This design was run with modified .lib files in place of the original ASAP7 PDK's. Gate delays, capacitances and power were changed (see the excerpt below), so these are not the results of the original ASAP7. The PDK's .lef, .gds and wire RC files are unchanged.

[src/rtl/mic_event_filter.sv]
// mic_event_filter: conditions the raw sound-module output for the wake-up logic.
// Synchronizes mic_raw, rejects short glitches, holds off after each sound,
// emits one-cycle sound pulses and flags a second sound inside the clap window.

module mic_event_filter #(
    parameter int MIN_PULSE   = 50000,
    parameter int HOLDOFF     = 12500000,
    parameter int CLAP_WINDOW = 50000000
) (
    input  logic       clk,
    input  logic       rst,
    input  logic       mic_raw,
    input  logic       enable,
    output logic       mic_clean,
    output logic       sound_pulse,
    output logic       double_clap,
    output logic       busy,
    output logic [7:0] sound_count
);

    localparam int CNT_MAX = (MIN_PULSE > HOLDOFF) ? MIN_PULSE : HOLDOFF;
    localparam int CW      = $clog2(CNT_MAX) + 1;
    localparam int WW      = $clog2(CLAP_WINDOW) + 1;

    // cnt holds the number of high cycles already seen before the current one,
    // so the last qualifying cycle is reached at MIN_PULSE-1.
    localparam logic [CW-1:0] QUAL_LAST = CW'(MIN_PULSE - 1);
    localparam logic [CW-1:0] HOLD_LAST = CW'(HOLDOFF - 1);
    localparam logic [WW-1:0] WIN_LAST  = WW'(CLAP_WINDOW - 1);

    typedef enum logic [1:0] {
        ST_IDLE,
        ST_QUALIFY,
        ST_ACTIVE,
        ST_HOLDOFF
    } state_t;

    logic          mic_meta;
    logic          mic_s;
    state_t        state;
    state_t        state_nxt;
    logic [CW-1:0] cnt;
    logic [CW-1:0] cnt_nxt;
    logic          pulse_nxt;
    logic          armed;
    logic          armed_nxt;
    logic [WW-1:0] wcnt;
    logic [WW-1:0] wcnt_nxt;
    logic          clap_nxt;

    // Two-flop synchronizer; keeps running regardless of enable.
    always_ff @(posedge clk) begin
        if (rst) begin
            mic_meta <= 1'b0;
            mic_s    <= 1'b0;
        end else begin
            mic_meta <= mic_raw;
            mic_s    <= mic_meta;
        end
    end

    // Sound FSM next state: qualify a sustained high, track it, then hold off.
    always_comb begin
        state_nxt = state;
        cnt_nxt   = cnt;
        pulse_nxt = 1'b0;
        if (!enable) begin
            state_nxt = ST_IDLE;
            cnt_nxt   = '0;
        end else begin
            case (state)
                ST_IDLE: begin
                    if (mic_s) begin
                        if (MIN_PULSE == 1) begin
                            state_nxt = ST_ACTIVE;
                            pulse_nxt = 1'b1;
                            cnt_nxt   = '0;
                        end else begin
                            state_nxt = ST_QUALIFY;
                            cnt_nxt   = CW'(1);
                        end
                    end
                end
                ST_QUALIFY: begin
                    if (!mic_s) begin
                        state_nxt = ST_IDLE;
                        cnt_nxt   = '0;
                    end else if (cnt == QUAL_LAST) begin
                        state_nxt = ST_ACTIVE;
                        pulse_nxt = 1'b1;
                        cnt_nxt   = '0;
                    end else begin
                        cnt_nxt = cnt + CW'(1);
                    end
                end
                ST_ACTIVE: begin
                    if (!mic_s) begin
                        state_nxt = ST_HOLDOFF;
                        cnt_nxt   = '0;
                    end
                end
                ST_HOLDOFF: begin
                    if (cnt == HOLD_LAST) begin
                        state_nxt = ST_IDLE;
                        cnt_nxt   = '0;
                    end else begin
                        cnt_nxt = cnt + CW'(1);
                    end
                end
                default: begin
                    state_nxt = ST_IDLE;
                    cnt_nxt   = '0;
                end
            endcase
        end
    end

    // Clap tracker next state: a sound arms the window, a second one inside it fires.
    always_comb begin
        armed_nxt = armed;
        wcnt_nxt  = wcnt;
        clap_nxt  = 1'b0;
        if (!enable) begin
            armed_nxt = 1'b0;
            wcnt_nxt  = '0;
        end else if (pulse_nxt) begin
            wcnt_nxt = '0;
            if (armed) begin
                clap_nxt  = 1'b1;
                armed_nxt = 1'b0;
            end else begin
                armed_nxt = 1'b1;
            end
        end else if (armed) begin
            if (wcnt == WIN_LAST) begin
                armed_nxt = 1'b0;
                wcnt_nxt  = '0;
            end else begin
                wcnt_nxt = wcnt + WW'(1);
            end
        end
    end

    // State, counters and all outputs registered together from the next-state values.
    always_ff @(posedge clk) begin
        if (rst) begin
            state       <= ST_IDLE;
            cnt         <= '0;
            armed       <= 1'b0;
            wcnt        <= '0;
            mic_clean   <= 1'b0;
            sound_pulse <= 1'b0;
            double_clap <= 1'b0;
            busy        <= 1'b0;
            sound_count <= 8'd0;
        end else begin
            state       <= state_nxt;
            cnt         <= cnt_nxt;
            armed       <= armed_nxt;
            wcnt        <= wcnt_nxt;
            mic_clean   <= (state_nxt == ST_ACTIVE);
            sound_pulse <= pulse_nxt;
            double_clap <= clap_nxt;
            busy        <= (state_nxt != ST_IDLE);
            sound_count <= sound_count + 8'(pulse_nxt);
        end
    end

endmodule

[config.mk]
export PLATFORM = asap7
export DESIGN_NAME = mic_event_filter
export DESIGN_NICKNAME = d
export VERILOG_FILES = /design/src/rtl/mic_event_filter.sv
export SDC_FILE = /design/constraint.sdc
export NUM_CORES = 1
export LEC_CHECK = 0
export ABC_AREA = 1
export BUFFER_PORTS_ARGS = -buffer_cell BUFx2_ASAP7_75t_R
export CAP_MARGIN = 5
export CORE_MARGIN = 0.75
export CORE_UTILIZATION = 45
export CORNER = TC
export CTS_BUF_LIST = BUFx8_ASAP7_75t_R
export DETAILED_ROUTE_END_ITERATION = 8
export GPL_ROUTABILITY_DRIVEN = 0
export GPL_TIMING_DRIVEN = 0
export SKIP_LAST_GASP = 1
export SLEW_MARGIN = 5
export SYNTH_ARGS = -nofsm -noshare
export SYNTH_HDL_FRONTEND = slang
export SYNTH_SLANG_ARGS = --single-unit
export TC_NLDM_LIB_FILES = /design/modified/asap7sc7p5t_AO_RVT_TT_nldm_211120.lib /design/modified/asap7sc7p5t_INVBUF_RVT_TT_nldm_220122.lib /design/modified/asap7sc7p5t_OA_RVT_TT_nldm_211120.lib /design/modified/asap7sc7p5t_SIMPLE_RVT_TT_nldm_211120.lib /design/modified/asap7sc7p5t_SEQ_RVT_TT_nldm_220123.lib
[constraint.sdc]
# times in ps, capacitances in fF
create_clock -name clk -period 860 [get_ports clk]
set_input_delay 172 -clock clk [delete_from_list [all_inputs] [get_ports clk]]
set_output_delay 172 -clock clk [all_outputs]
set_load 2 [all_outputs]
[asap7_excerpts/config.mk]
# Excerpt of asap7/config.mk
# A value set with ?= is a default, which the design's own settings replace.
export DONT_USE_CELLS          = *x1p*_ASAP7* *xp*_ASAP7*
export DONT_USE_CELLS          += SDF* ICG*
export PLACE_DENSITY ?= 0.60
export MIN_ROUTING_LAYER       ?= M2
export MIN_CLK_ROUTING_LAYER   ?= M4
export MAX_ROUTING_LAYER       ?= M7
[asap7_excerpts/tech.lef]
# Excerpt of asap7/lef/asap7_tech_1x_201209.lef
LAYER M2
  TYPE ROUTING ;
  DIRECTION HORIZONTAL ;
  WIDTH 0.018 ;
  PITCH 0.045 0.036 ;
END M2
LAYER M3
  TYPE ROUTING ;
  DIRECTION VERTICAL ;
  PITCH 0.036 ;
  WIDTH 0.018 ;
END M3
LAYER M4
  TYPE ROUTING ;
  DIRECTION HORIZONTAL ;
  PITCH 0.048 ;
  WIDTH 0.024 ;
END M4
LAYER M5
  TYPE ROUTING ;
  DIRECTION VERTICAL ;
  PITCH 0.048 ;
  WIDTH 0.024 ;
END M5
LAYER M6
  TYPE ROUTING ;
  DIRECTION HORIZONTAL ;
  PITCH 0.064 ;
  WIDTH 0.032 ;
END M6
LAYER M7
  TYPE ROUTING ;
  DIRECTION VERTICAL ;
  PITCH 0.064 ;
  WIDTH 0.032 ;
  TYPE ROUTING ;
  DIRECTION VERTICAL ;
END M7
# Excerpt of asap7/lef/asap7sc7p5t_28_R_1x_220121a.lef
SITE asap7sc7p5t
  CLASS CORE ;
  SIZE 0.054 BY 0.270 ;
END asap7sc7p5t
[asap7_excerpts/setRC.tcl]
# Excerpt of asap7/setRC.tcl
# Resistance in kohm and capacitance in fF, per um of wire. Final timing uses extracted values instead.
set_layer_rc -layer M2 -resistance 4.62311E-02 -capacitance 1.84542E-01
set_layer_rc -layer M3 -resistance 3.63251E-02 -capacitance 1.53955E-01
set_layer_rc -layer M4 -resistance 2.03083E-02 -capacitance 1.89434E-01
set_layer_rc -layer M5 -resistance 1.93005E-02 -capacitance 1.71593E-01
set_layer_rc -layer M6 -resistance 1.18619E-02 -capacitance 1.76146E-01
set_layer_rc -layer M7 -resistance 1.25311E-02 -capacitance 1.47030E-01
set_wire_rc -signal -resistance 3.23151E-02 -capacitance 1.73323E-01
set_wire_rc -clock -resistance 5.13971E-02 -capacitance 1.44549E-01
[asap7_excerpts/modified/cells.lib]
/* Modified .lib (not the original ASAP7 values) */
/* Excerpt of the modified library that the flow read. Cells: for some kinds of gate, the type with
   the most total area after synthesis of the first run. Some cells of the worst setup path after
   layout of the first run are included. Some of that path's arcs have their delay table, with only
   the index points near the path's slews and loads. The other tables are samples, cut to their
   first index points. Units and nominal conditions, the same in each file, are given once.
   Everything else is left out. */
/* /design/modified/asap7sc7p5t_AO_RVT_TT_nldm_211120.lib (modified) */
library (asap7sc7p5t_AO_RVT_TT_nldm_211120) {
  delay_model : table_lookup;
  capacitive_load_unit (1,ff);
  leakage_power_unit : "1pW";
  time_unit : "1ps";
  voltage_unit : "1V";
  nom_voltage : 0.7;
  lu_table_template (delay_template_7x7_x1) {
    variable_1 : input_net_transition;
    variable_2 : total_output_net_capacitance;
  }
  cell (AOI21x1_ASAP7_75t_R) {
    area : 0.11664;
    leakage_power () {
      value : 95.2193;
    }
    pin (Y) {
      direction : output;
      function : "(!A1 * !B) + (!A2 * !B)";
      max_capacitance : 23.04;
      timing () {
        related_pin : "A1";
        timing_sense : negative_unate;
        timing_type : combinational;
        cell_rise (delay_template_7x7_x1) {
          index_1 ("5, 10");
          index_2 ("0.36, 0.72, 1.44");
          values ( \
            "10.0333, 11.9096, 15.515", \
            "11.5647, 13.4233, 17.0502" \
          );
        }
      }
    }
    pin (A1) {
      direction : input;
      capacitance : 0.901141;
    }
    pin (A2) {
      direction : input;
      capacitance : 0.780264;
    }
    pin (B) {
      direction : input;
      capacitance : 0.91884;
    }
  }
}
/* /design/modified/asap7sc7p5t_INVBUF_RVT_TT_nldm_220122.lib (modified) */
library (asap7sc7p5t_INVBUF_RVT_TT_nldm_211120) {
  lu_table_template (delay_template_7x7_x1) {
    variable_1 : input_net_transition;
    variable_2 : total_output_net_capacitance;
  }
  power_lut_template (power_template_7x7_x1) {
    variable_1 : input_transition_time;
    variable_2 : total_output_net_capacitance;
  }
  cell (BUFx2_ASAP7_75t_R) {
    area : 0.0729;
    pin (Y) {
      direction : output;
      function : "A";
      max_capacitance : 92.16;
      timing () {
        related_pin : "A";
        timing_sense : positive_unate;
        timing_type : combinational;
        cell_fall (delay_template_7x7_x1) {
          index_1 ("5, 10, 20");
          index_2 ("1.44, 2.88");
          values ( \
            "24.5638, 28.6185", \
            "26.8052, 30.8889", \
            "31.6996, 35.6694" \
          );
        }
      }
    }
    pin (A) {
      direction : input;
      capacitance : 0.614421;
    }
  }
  cell (BUFx6f_ASAP7_75t_R) {
    area : 0.1458;
    leakage_power () {
      value : 245.563;
    }
    pin (Y) {
      direction : output;
      function : "A";
      max_capacitance : 184.32;
    }
    pin (A) {
      direction : input;
      capacitance : 1.3833;
    }
  }
  cell (INVx1_ASAP7_75t_R) {
    area : 0.04374;
    leakage_power () {
      value : 40.4155;
    }
    pin (Y) {
      direction : output;
      function : "!A";
      max_capacitance : 46.08;
      timing () {
        related_pin : "A";
        timing_sense : negative_unate;
        timing_type : combinational;
        cell_rise (delay_template_7x7_x1) {
          index_1 ("10, 20");
          index_2 ("2.88, 5.76");
          values ( \
            "18.1785, 30.1749", \
            "22.2228, 34.0804" \
          );
        }
      }
      internal_power () {
        related_pin : "A";
        rise_power (power_template_7x7_x1) {
          index_1 ("5, 10");
          index_2 ("0.72, 1.44, 2.88");
          values ( \
            "0.114281, 0.117272, 0.119292", \
            "0.109263, 0.112084, 0.112948" \
          );
        }
      }
    }
    pin (A) {
      direction : input;
      capacitance : 0.68812;
    }
  }
}
/* /design/modified/asap7sc7p5t_OA_RVT_TT_nldm_211120.lib (modified) */
library (asap7sc7p5t_OA_RVT_TT_nldm_211120) {
  lu_table_template (delay_template_7x7_x1) {
    variable_1 : input_net_transition;
    variable_2 : total_output_net_capacitance;
  }
  cell (OA21x2_ASAP7_75t_R) {
    area : 0.10206;
    leakage_power () {
      value : 154.705;
    }
    pin (Y) {
      direction : output;
      function : "(A1 * B) + (A2 * B)";
      max_capacitance : 92.16;
      timing () {
        related_pin : "A1";
        timing_sense : positive_unate;
        timing_type : combinational;
        cell_rise (delay_template_7x7_x1) {
          index_1 ("5, 10, 20");
          index_2 ("1.44, 2.88");
          values ( \
            "25.0315, 29.4081", \
            "26.8364, 31.21", \
            "30.7648, 35.072" \
          );
        }
      }
    }
    pin (A1) {
      direction : input;
      capacitance : 0.432654;
    }
    pin (A2) {
      direction : input;
      capacitance : 0.456215;
    }
    pin (B) {
      direction : input;
      capacitance : 0.44667;
    }
  }
}
/* /design/modified/asap7sc7p5t_SIMPLE_RVT_TT_nldm_211120.lib (modified) */
library (asap7sc7p5t_SIMPLE_RVT_TT_nldm_211120) {
  lu_table_template (delay_template_7x7_x1) {
    variable_1 : input_net_transition;
    variable_2 : total_output_net_capacitance;
  }
  power_lut_template (power_template_7x7_x1) {
    variable_1 : input_transition_time;
    variable_2 : total_output_net_capacitance;
  }
  cell (AND3x1_ASAP7_75t_R) {
    area : 0.08748;
    leakage_power () {
      value : 105.798;
    }
    pin (Y) {
      direction : output;
      function : "(A * B * C)";
      max_capacitance : 46.08;
      timing () {
        related_pin : "B";
        timing_sense : positive_unate;
        timing_type : combinational;
        cell_rise (delay_template_7x7_x1) {
          index_1 ("40, 80");
          index_2 ("0.72, 1.44");
          values ( \
            "39.03, 43.9902", \
            "46.5598, 51.5533" \
          );
        }
      }
    }
    pin (A) {
      direction : input;
      capacitance : 0.636935;
    }
    pin (B) {
      direction : input;
      capacitance : 0.597256;
    }
    pin (C) {
      direction : input;
      capacitance : 0.596473;
    }
  }
  cell (NAND2x1_ASAP7_75t_R) {
    area : 0.08748;
    leakage_power () {
      value : 63.8648;
    }
    pin (Y) {
      direction : output;
      function : "(!A) + (!B)";
      max_capacitance : 46.08;
      timing () {
        related_pin : "A";
        timing_sense : negative_unate;
        timing_type : combinational;
        cell_rise (delay_template_7x7_x1) {
          index_1 ("10, 20, 40");
          index_2 ("0.72, 1.44, 2.88");
          values ( \
            "16.4458, 20.6094, 28.446", \
            "21.421, 25.5061, 33.4398", \
            "29.0108, 34.4356, 43.7175" \
          );
        }
      }
    }
    pin (A) {
      direction : input;
      capacitance : 1.02979;
    }
    pin (B) {
      direction : input;
      capacitance : 1.02994;
    }
  }
  cell (NOR2x1_ASAP7_75t_R) {
    area : 0.08748;
    leakage_power () {
      value : 72.2153;
    }
    pin (Y) {
      direction : output;
      function : "(!A * !B)";
      max_capacitance : 46.08;
      internal_power () {
        related_pin : "B";
        rise_power (power_template_7x7_x1) {
          index_1 ("5, 10");
          index_2 ("0.72, 1.44, 2.88");
          values ( \
            "0.216677, 0.220923, 0.223975", \
            "0.209807, 0.216342, 0.218154" \
          );
        }
      }
    }
    pin (A) {
      direction : input;
      capacitance : 0.961306;
    }
    pin (B) {
      direction : input;
      capacitance : 0.976493;
    }
  }
  cell (NOR3x1_ASAP7_75t_R) {
    area : 0.16038;
    pin (Y) {
      direction : output;
      function : "(!A * !B * !C)";
      max_capacitance : 46.08;
      timing () {
        related_pin : "B";
        timing_sense : negative_unate;
        timing_type : combinational;
        cell_fall (delay_template_7x7_x1) {
          index_1 ("10, 20, 40, 80");
          index_2 ("0.72, 1.44");
          values ( \
            "12.0233, 14.4952", \
            "15.2809, 17.8759", \
            "20.308, 23.6416", \
            "27.163, 31.9153" \
          );
        }
      }
    }
    pin (A) {
      direction : input;
      capacitance : 1.26321;
    }
    pin (B) {
      direction : input;
      capacitance : 1.22708;
    }
    pin (C) {
      direction : input;
      capacitance : 1.18579;
    }
  }
  cell (OR4x1_ASAP7_75t_R) {
    area : 0.10206;
    leakage_power () {
      value : 59.514;
    }
    pin (Y) {
      direction : output;
      function : "(A) + (B) + (C) + (D)";
      max_capacitance : 46.08;
      timing () {
        related_pin : "A";
        timing_sense : positive_unate;
        timing_type : combinational;
        cell_rise (delay_template_7x7_x1) {
          index_1 ("5, 10, 20");
          index_2 ("0.72, 1.44");
          values ( \
            "16.3308, 20.0403", \
            "18.3816, 22.0735", \
            "21.9086, 25.6028" \
          );
        }
      }
    }
    pin (A) {
      direction : input;
      capacitance : 0.649831;
    }
    pin (B) {
      direction : input;
      capacitance : 0.601522;
    }
    pin (C) {
      direction : input;
      capacitance : 0.597077;
    }
    pin (D) {
      direction : input;
      capacitance : 0.618283;
    }
  }
  cell (XOR2x2_ASAP7_75t_R) {
    area : 0.16038;
    leakage_power () {
      value : 227.33;
    }
    pin (Y) {
      direction : output;
      function : "(A * !B) + (!A * B)";
      max_capacitance : 92.16;
      timing () {
        related_pin : "A";
        timing_sense : positive_unate;
        timing_type : combinational;
        when : "!B";
        cell_rise (delay_template_7x7_x1) {
          index_1 ("5, 10, 20");
          index_2 ("1.44, 2.88, 5.76");
          values ( \
            "23.7412, 27.7677, 34.6683", \
            "24.9845, 29.0082, 35.9087", \
            "27.2898, 31.2947, 38.1711" \
          );
        }
      }
    }
    pin (A) {
      direction : input;
      capacitance : 0.865587;
    }
    pin (B) {
      direction : input;
      capacitance : 0.913709;
    }
  }
}
/* /design/modified/asap7sc7p5t_SEQ_RVT_TT_nldm_220123.lib (modified) */
library (asap7sc7p5t_SEQ_RVT_TT_nldm_220123) {
  lu_table_template (delay_template_7x7) {
    variable_1 : input_net_transition;
    variable_2 : total_output_net_capacitance;
  }
  power_lut_template (passive_power_template_7x1) {
    variable_1 : input_transition_time;
  }
  cell (DFFHQNx1_ASAP7_75t_R) {
    area : 0.2916;
    leakage_power () {
      value : 147.032;
    }
    pin (QN) {
      direction : output;
      function : "IQN";
      max_capacitance : 46.08;
      timing () {
        related_pin : "CLK";
        timing_sense : non_unate;
        timing_type : rising_edge;
        cell_rise (delay_template_7x7) {
          index_1 ("5, 10");
          index_2 ("0.72, 1.44");
          values ( \
            "43.6036, 48.1354", \
            "45.2085, 49.7454" \
          );
        }
      }
    }
    pin (CLK) {
      direction : input;
      capacitance : 0.408273;
      internal_power () {
        when : "(!D * !QN)";
        fall_power (passive_power_template_7x1) {
          index_1 ("5, 10, 20");
          values ( \
            "0.591052, 0.587517, 0.581441" \
          );
        }
      }
    }
    pin (D) {
      direction : input;
      capacitance : 0.480587;
    }
    ff (IQN,IQNN) {
      clocked_on : "CLK";
      next_state : "!D";
    }
  }
}
Results with the modified .lib:
Word level (Yosys, flattened, before mapping)
Cells that the tools add are included.
- $add $sub $neg: 3
- eq/ne operators: 9
- multiplexer cells: 23
- bitwise gates (word level): 2
- reduce and logical (&&, ||, !) cells: 6
- operators by type and width (kind ; number):
    25-bit 2-to-1 mux ; 5
    25-bit one-hot mux with 4 select lines ; 1
    27-bit by 1-bit adder with 27-bit output (second input constant) ; 1
    27-bit by 26-bit equality test with 1-bit output (second input constant) ; 1
    27-bit 2-to-1 mux ; 1
    25-bit by 1-bit adder with 25-bit output (second input constant) ; 1
    25-bit by 16-bit equality test with 1-bit output (second input constant) ; 1
    25-bit by 24-bit equality test with 1-bit output (second input constant) ; 1
    2-bit 2-to-1 mux ; 6
    1-bit 2-to-1 mux ; 9
    8-bit by 1-bit adder with 8-bit output ; 1
    2-bit one-hot mux with 4 select lines ; 1
    2-bit equality test (second input constant) ; 3
    3-bit OR reduction ; 2
    2-bit inequality test (second input constant) ; 2
    2-bit by 1-bit equality test with 1-bit output (second input constant) ; 1
    2-bit zero test ; 1
    1-bit NOT ; 2
    2-bit AND reduction ; 1
    2-bit nonzero test ; 1
    2-bit OR reduction ; 1
- flip-flop bits (word level): 69
- bits of input ports: 4
- output and inout bits: 12
- logic and storage cells: 54

Longest topological paths before layout
Gate-level depths: netlist of the first run.
- depth after elaboration: 7
- mapped depth: 11
- mapped depth without buffers: 11

Least setup slack after synthesis of the first run
Ideal clock, no wire load.
- path kind: input-to-reg
- start: in enable
- end: reg sound_count[5]
- setup time: 19.4 ps
- data arrival time: 412.4 ps
- data required time: 840.6 ps
- slack: 428.2 ps
- cell stages on the path: 8
- cell sequence: INVx1 -> NOR3x1 -> NAND2x1 -> NOR2x1 -> NAND3x1 -> NOR3x1 -> NAND3x1 -> AND3x1
- cells in the longest elaborated chain, start to end: 2
- RTL lines (element ; line ; RTL):
    start, declared ; 13 ; input logic enable,
    1-bit 2-to-1 mux ; 67 ; if (!enable) begin
    8-bit by 1-bit adder with 8-bit output ; 165 ; sound_count <= sound_count + 8'(pulse_nxt);
    end signal, assigned ; 165 ;
    end, declared ; 18 ; output logic [7:0] sound_count
No other way between the ends.
A chain may end at the register's enable or synchronous reset.

Final worst setup path of the first run
Ends and elaborated chain as after synthesis.

Cells and area after synthesis of the first run, for the excerpt's cell types
- instances and area (cell ; number ; area of all instances (um^2)):
    DFFHQNx1 ; 69 ; 20.120
    NOR2x1 ; 79 ; 6.911
    INVx1 ; 89 ; 3.893
    AND3x1 ; 41 ; 3.587
    NAND2x1 ; 35 ; 3.062
    NOR3x1 ; 18 ; 2.887
    XOR2x2 ; 12 ; 1.925
    AOI21x1 ; 16 ; 1.866
    OA21x2 ; 16 ; 1.633
    OR4x1 ; 6 ; 0.612
    BUFx6f ; 2 ; 0.292
    BUFx2 ; 2 ; 0.146
    types not in the excerpt (16) ; 70 ; 7.421
    total ; 455 ; 54.354

Worst setup path after layout of the first run, arc by arc
Loads are pin plus wire capacitance. Wire resistance can move a delay away from a plain table lookup.
- path kind: input-to-reg
- input arrival: 172.0 ps
- arcs (cell ; timing arc ; transitions ; wire delay to the input (ps) ; slew at the input (ps) ; output load (fF) ; cell delay (ps) ; output arrival (ps)):
    BUFx2 ; A->Y ; fall->fall ; 0.0 ; 0.1 ; 2.00 ; 23.8 ; 195.9
    INVx1 ; A->Y ; fall->rise ; 0.3 ; 15.6 ; 3.48 ; 22.7 ; 218.8
    NOR3x1 ; B->Y ; rise->fall ; 0.4 ; 36.5 ; 1.00 ; 20.7 ; 240.0
    NAND2x1 ; A->Y ; fall->rise ; 0.0 ; 21.7 ; 0.97 ; 23.5 ; 263.5
    NOR2x1 ; A->Y ; rise->fall ; 0.1 ; 24.0 ; 2.18 ; 19.8 ; 283.4
    NAND3x1 ; B->Y ; fall->rise ; 0.3 ; 22.6 ; 4.16 ; 44.1 ; 327.8
    NOR3x1 ; A->Y ; rise->fall ; 0.5 ; 68.3 ; 4.29 ; 39.3 ; 367.6
    NAND3x1 ; A->Y ; fall->rise ; 0.7 ; 46.2 ; 3.88 ; 50.6 ; 418.9
    AND3x1 ; B->Y ; rise->rise ; 0.2 ; 64.9 ; 0.59 ; 42.8 ; 461.8
- data arrival time: 461.9 ps
- data required time: 920.0 ps
- slack: 458.1 ps

Results with the modified .lib:
==> impl_metrics.ini, run 1 <==
[drt]
drc = 0
postRouteAntennaNets = 0
drt-pass1-iter-count = 3
vias_per_cell = 6.099
top_layer = M5
wl_m3_um = 375
drt_wl_total_um = 840
wl_per_cell_um = 1.487
drt_iter0_markers = 81
routed-wl-m4_um = 37
m2_length_um = 406
vias = 3446

[worst_setup_path]
ff2ff_setup_slack_ps = 481
r2r-start = cnt[0]$_SDFFE_PP0P_
cp_cell_sequence = BUFx2 > INVx1 > NOR3x1 > NAND2x1 > NOR2x1 > NAND3x1 > NOR3x1 > NAND3x1 > AND3x1
crit_start = enable
setup.worst_path.start_class = primary input
critPathCaptureType = flop
crit_end = sound_count[5]$_SDFF_PP0_
path_class = in2reg
worstPathArrival_ps = 462
cpMaxStageDelayCell = NAND3x1
cp.required_ps = 920
crit_cells = 9
critPathBufInv = 2
cpPeakStageDelay_ps = 51
critPathMaxFanout = 4
ff2ff_path_depth = 11
cpLargestDelayFamily = simple AND/OR/NAND/NOR gates
reg2reg_to = wcnt[23]$_SDFFE_PP0P_

[timing]
fin_crit_sh = 0.4673
relSlewSlack = 0.7614
fin_skew_ps = 3.923
hold_viol = 0
fmax_mhz = 2488
period_minus_slack_ps = 401.9
rsz0062_at_grt = no
finalSetupViolations = 0
worstMarginPinSlew_ps = 76.36
slew_viol_final = 0
tns_ps = 0

[clocking]
clk_latency_ps = 74
cts.repair.resized = 0
cts_tree = built
postCtsSetupRepairBufs = 0
root_buffer = BUFx8
numCtsBuffers = 9
cts_hold_buf = 0
clockBufferDepth = 2
clock_sinks = 69
htree_num_levels = 3
clkTransAtPathRegs_ps = 19

[yosys]
ys.flop_type = DFFHQNx1
yosysTopAreaCell = DFFHQNx1
ys_seq_elements = 69
syn-instance-count = 455
syn_nets = 459
netlist_area_um2 = 54.35
synth_area_leaders = DFFHQNx1, NOR2x1, INVx1
async_flop_share = 0
synth_most_common_cell = INVx1
yosysSeqAreaShare = 0.3702
synth.yosys.warnings = 1
synth.avg_cell_area_um2 = 0.1195
synth_top_area_share = 0.3702
synth.distinct_cells = 28
synth_common_cells = INVx1, NOR2x1, DFFHQNx1, AND3x1, NAND2x1

[floorplanning]
io_pins = 16
die_area_um2 = 156.0
initial_core_util = 0.4591
fp-row-count = 40
coreArea_um2 = 118.4
die_y_um = 12.49
chipWidth_um = 12.49

[pwr]
finalPower_mw = 0.1907
vdd.ir_drop.worst_uv = 1942
cellPowerDensity_mw_per_mm2 = 3197
power.leakage_nw = 39.51

[finish]
nets = 485
fill_cells = 660
drive_above_1_share = 0.1649
areaGrowthSynthToFinish_pct = 9.711
n_antenna_cell = 0

[flow_run]
drv_cap = 0

[grt]
grt_pass1_wl_um = 1451
grt_max_degree = 11
grt-ovfl-total = 0
grt_pass1_vias = 3324
grt.total_usage = 0.07301

[status]
outcome = finished clean

[placement]
port_buffers = 15
dp_hpwl_um = 635.2

[min_path]
hold_class = reg2reg
==> kinds of logic (layout without fill, tap and decap cells) <==
group,Yosys count,in the layout,share of synthesized area
AND/OR/NAND/NOR,204,204,0.3624
buffers and inverters,98,128,0.08530
AO/OA/AOI/OAI,70,70,0.1408
flip-flops,69,69,0.3702
XOR/XNOR,14,14,0.04131
==> stage by stage <==
stage	area [µm²]	worst slack (ps)	cells	hold WS (ps)	utilization
3_5_place_dp	57.78	377.7	550	46.20	0.4881
5_1_grt	59.63	442.6	565	47.88	0.5037
2_1_floorplan	54.35	428.2	455	44.09	-
6_report	59.63	458.1	565	45.96	0.5037
4_1_cts	59.63	455.7	565	46.37	0.5037
3_3_place_gp	57.78	379.6	550	45.50	0.4881
==> layout by cell type (no fill, tap or decap), drive strengths merged <==
cell | synthesis | final
AND2 | 11 | 11
NOR2 | 82 | 82
OR4 | 6 | 6
INV | 94 | 100
AOI21 | 16 | 16
XNOR2 | 2 | 2
NAND2 | 35 | 35
OR3 | 4 | 4
DFFHQN | 69 | 69
AO21 | 19 | 19
AND4 | 4 | 4
OA21 | 16 | 16
NOR3 | 18 | 18
AO22 | 1 | 1
XOR2 | 12 | 12
AND3 | 42 | 42
AOI22 | 1 | 1
AOI211 | 4 | 4
OAI21 | 12 | 12
BUF | 4 | 28
OA211 | 1 | 1
NAND3 | 2 | 2
==> area by class of cell <==
type	instances	area, µm²	area share
multi-input cells	288	29.60	0.4963
clock buffers	9	1.575	0.02641
clock inverters	6	0.2770	0.004645
repair buffers	15	1.094	0.01834
well taps	80	2.333	0.03912
flip-flops and latches	69	20.12	0.3374
plain buffers	4	0.4374	0.007335
inverters	94	4.199	0.07042
==> state kept, by name, indices dropped and copies added (netlist names) <==
| register | flops |
|---|---|
| armed | 1 |
| wcnt | 27 |
| mic_s | 1 |
| sound_pulse | 1 |
| state | 2 |
| mic_clean | 1 |
| cnt | 25 |
| double_clap | 1 |
| mic_meta | 1 |
| busy | 1 |
| sound_count | 8 |
==> worst reg2reg max path, stage delays in order (launching register included) <==
cell and delay [ps]:
DFFHQNx1 60, NOR2x1 24, INVx2 17, NOR2x1 15, NAND2x1 14, NOR2x1 25, AND3x2 62, NOR2x2 33
INVx3 38, NOR2x2 28, INVx2 31, NOR3x1 25
==> metal layers <==
layer | up-vias | GRT usage
M1 | 1484 | -
M3 | 92 | 0.1311
M7 | - | 0
M5 | 0 | 0.02520
M2 | 1850 | 0.1811
M6 | 0 | 0
M4 | 20 | 0.02201
==> how the worst min path moves through the flow <==
stage	startpoint	end	slack, ps	depth (start not counted)
after floorplan	mic_meta$_SDFF_PP0_	mic_s$_SDFF_PP0_	44	1
after global placement	mic_meta$_SDFF_PP0_	mic_s$_SDFF_PP0_	45	1
after detailed placement	mic_meta$_SDFF_PP0_	mic_s$_SDFF_PP0_	46	1
after CTS	mic_meta$_SDFF_PP0_	mic_s$_SDFF_PP0_	46	1
after global routing	mic_meta$_SDFF_PP0_	mic_s$_SDFF_PP0_	48	1
final	mic_meta$_SDFF_PP0_	mic_s$_SDFF_PP0_	46	1
==> power by group <==
part	leakage, nW	switching (mW)	internal (mW)
combinational	28.4	0.00384	0.00183
clock	1.43	0.0309	0.0559
sequential	9.66	0.000213	0.0979
No activity file was read; power rests on OpenSTA's default activity.
==> run 2: changes to the inputs <==
Settings changed: PLACE_DENSITY from default to 0.66.
Clock period 860 ps to 360 ps, I/O delays scaled along.
Results with the modified .lib:
==> impl_metrics.ini, run 2 (synthesis results as in run 1) <==
[status]
outcome = finished clean

[clocking]
clkTransAtPathRegs_ps = 19
clk_latency_ps = 74
clockBufferDepth = 2
clock_sinks = 69
htree_num_levels = 3
root_buffer = BUFx8
cts_tree = built
cts_hold_buf = 0
numCtsBuffers = 9

[worst_setup_path]
cpMaxStageDelayCell = DFFHQNx1
worstPathArrival_ps = 422
cp_cell_sequence = NOR2x1 > INVx2 > NOR2x1 > NAND2x1 > NOR2x1 > AND3x4 > NOR2x2 > BUFx3 > OA211x2 > BUFx2
critPathBufInv = 3
critPathCaptureType = flop
reg2reg_to = wcnt[12]$_SDFFE_PP0P_
cp.required_ps = 429
crit_start = cnt[0]$_SDFFE_PP0P_
critPathMaxFanout = 9
setup.worst_path.start_class = flop
crit_path_frequent_cell = NOR2x1
cpPeakStageDelay_ps = 62
crit_cells = 10
path_class = reg2reg
crit_end = wcnt[12]$_SDFFE_PP0P_
r2r-start = cnt[0]$_SDFFE_PP0P_
cpLargestDelayFamily = simple AND/OR/NAND/NOR gates
ff2ff_setup_slack_ps = 8
ff2ff_path_depth = 10

[pwr]
cellPowerDensity_mw_per_mm2 = 7527
finalPower_mw = 0.4598
vdd.ir_drop.worst_uv = 3728
power.leakage_nw = 41.37

[drt]
drc = 0
drt-pass1-iter-count = 2
vias_per_cell = 6.045
vias = 3482
postRouteAntennaNets = 0
drt_iter0_markers = 74
drt_wl_total_um = 847
wl_per_cell_um = 1.470

[grt]
grt_max_degree = 12
grt_pass1_wl_um = 1450
grt-ovfl-total = 0
grt_pass1_vias = 3309
grt.total_usage = 0.07382

[placement]
pre_cts_ws_ps = -23.10
port_buffers = 15
dp_hpwl_um = 629

[timing]
worst_hold_slack_ps = 27.23
fin_skew_ps = 4.124
fmax_mhz = 2840
hold_viol = 0
rsz0062_at_grt = yes
setup_slack_ps = 7.902
worstMarginPinSlew_ps = 67.51
fin_crit_sh = 0.9781
relSlewSlack = 0.7890
period_minus_slack_ps = 352.1
finalSetupViolations = 0
slew_viol_final = 0

[flow_run]
drv_cap = 0

[floorplanning]
die_y_um = 12.49
chipWidth_um = 12.49
io_pins = 16
fp-row-count = 40
coreArea_um2 = 118.4
initial_core_util = 0.4591
die_area_um2 = 156.0

[finish]
drive_above_1_share = 0.1976
final_cell_mix = INVx1, NOR2x1, DFFHQNx1
fill_cells = 625
n_antenna_cell = 0
areaGrowthSynthToFinish_pct = 12.39
mostFrequentLayoutCell = INVx1
regMostFlops = wcnt
largest_register_ffs = 27
reg_top3 = wcnt (27), cnt (25), sound_count (8)
nets = 495

[min_path]
hold_class = in2reg
run 2: routing by layer:
layer,up-vias,GRT usage,routed length (µm)
M2,1852,0.1760,387
M4,17,0.01965,44
M1,1504,-,-
M5,0,0.02927,21
M7,-,0,0
M6,0,0,0
M3,109,0.1375,393
run 2: how the worst min path moves through the flow:
| stage | start | to | slack (ps) | cells past startpoint |
|---|---|---|---|---|
| after global placement | mic_meta$_SDFF_PP0_ | mic_s$_SDFF_PP0_ | 46 | 1 |
| after CTS | rst | mic_s$_SDFF_PP0_ | 25 | 2 |
| final | rst | mic_s$_SDFF_PP0_ | 27 | 2 |
| after global routing | rst | mic_s$_SDFF_PP0_ | 24 | 2 |
| after floorplan | mic_meta$_SDFF_PP0_ | mic_s$_SDFF_PP0_ | 44 | 1 |
| after detailed placement | mic_meta$_SDFF_PP0_ | mic_s$_SDFF_PP0_ | 46 | 1 |
run 2: cell type report:
type                       instances  area [µm²]  area share
clock buffer                       9       1.575     0.02578
timing repair buffer              25       1.968     0.03222
clock inverter                     7      0.3645    0.005967
tap                               80       2.333     0.03819
multi-input combinational        288       30.03      0.4916
inverter                          94       4.257     0.06969
sequential                        69       20.12      0.3294
buffer                             4      0.4374    0.007160
run 2: power breakdown:
group	internal, mW	switching (mW)	leakage (nW)
Sequential	0.234	0.000540	9.66
Clock	0.135	0.0769	1.51
Combinational	0.00479	0.00932	30.2
Total	0.373	0.0867	41.4
run 2: worst reg2reg max path: stages, from the launching register on:
cell,delay [ps]
DFFHQNx1,62
NOR2x1,25
INVx2,17
NOR2x1,15
NAND2x1,14
NOR2x1,30
AND3x4,48
NOR2x2,17
BUFx3,43
OA211x2,52
BUFx2,27
run 2: stage by stage:
step	instances	instance area, µm²	util	TNS, ps
detailed placement	550	57.78	0.4881	-210.9
floorplan	455	54.35	-	0
finish	576	61.09	0.5160	0
global route	576	61.09	0.5160	-18.53
CTS	570	60.35	0.5097	-1.026
global placement	550	57.78	0.4881	-239.2
run 2: timing repair:
action	in CTS	in global routing
pin swaps	3	5
cloned	0	0
gates resized for setup	5	6
setup buffers	4	6
setup endpoints to repair	31	24
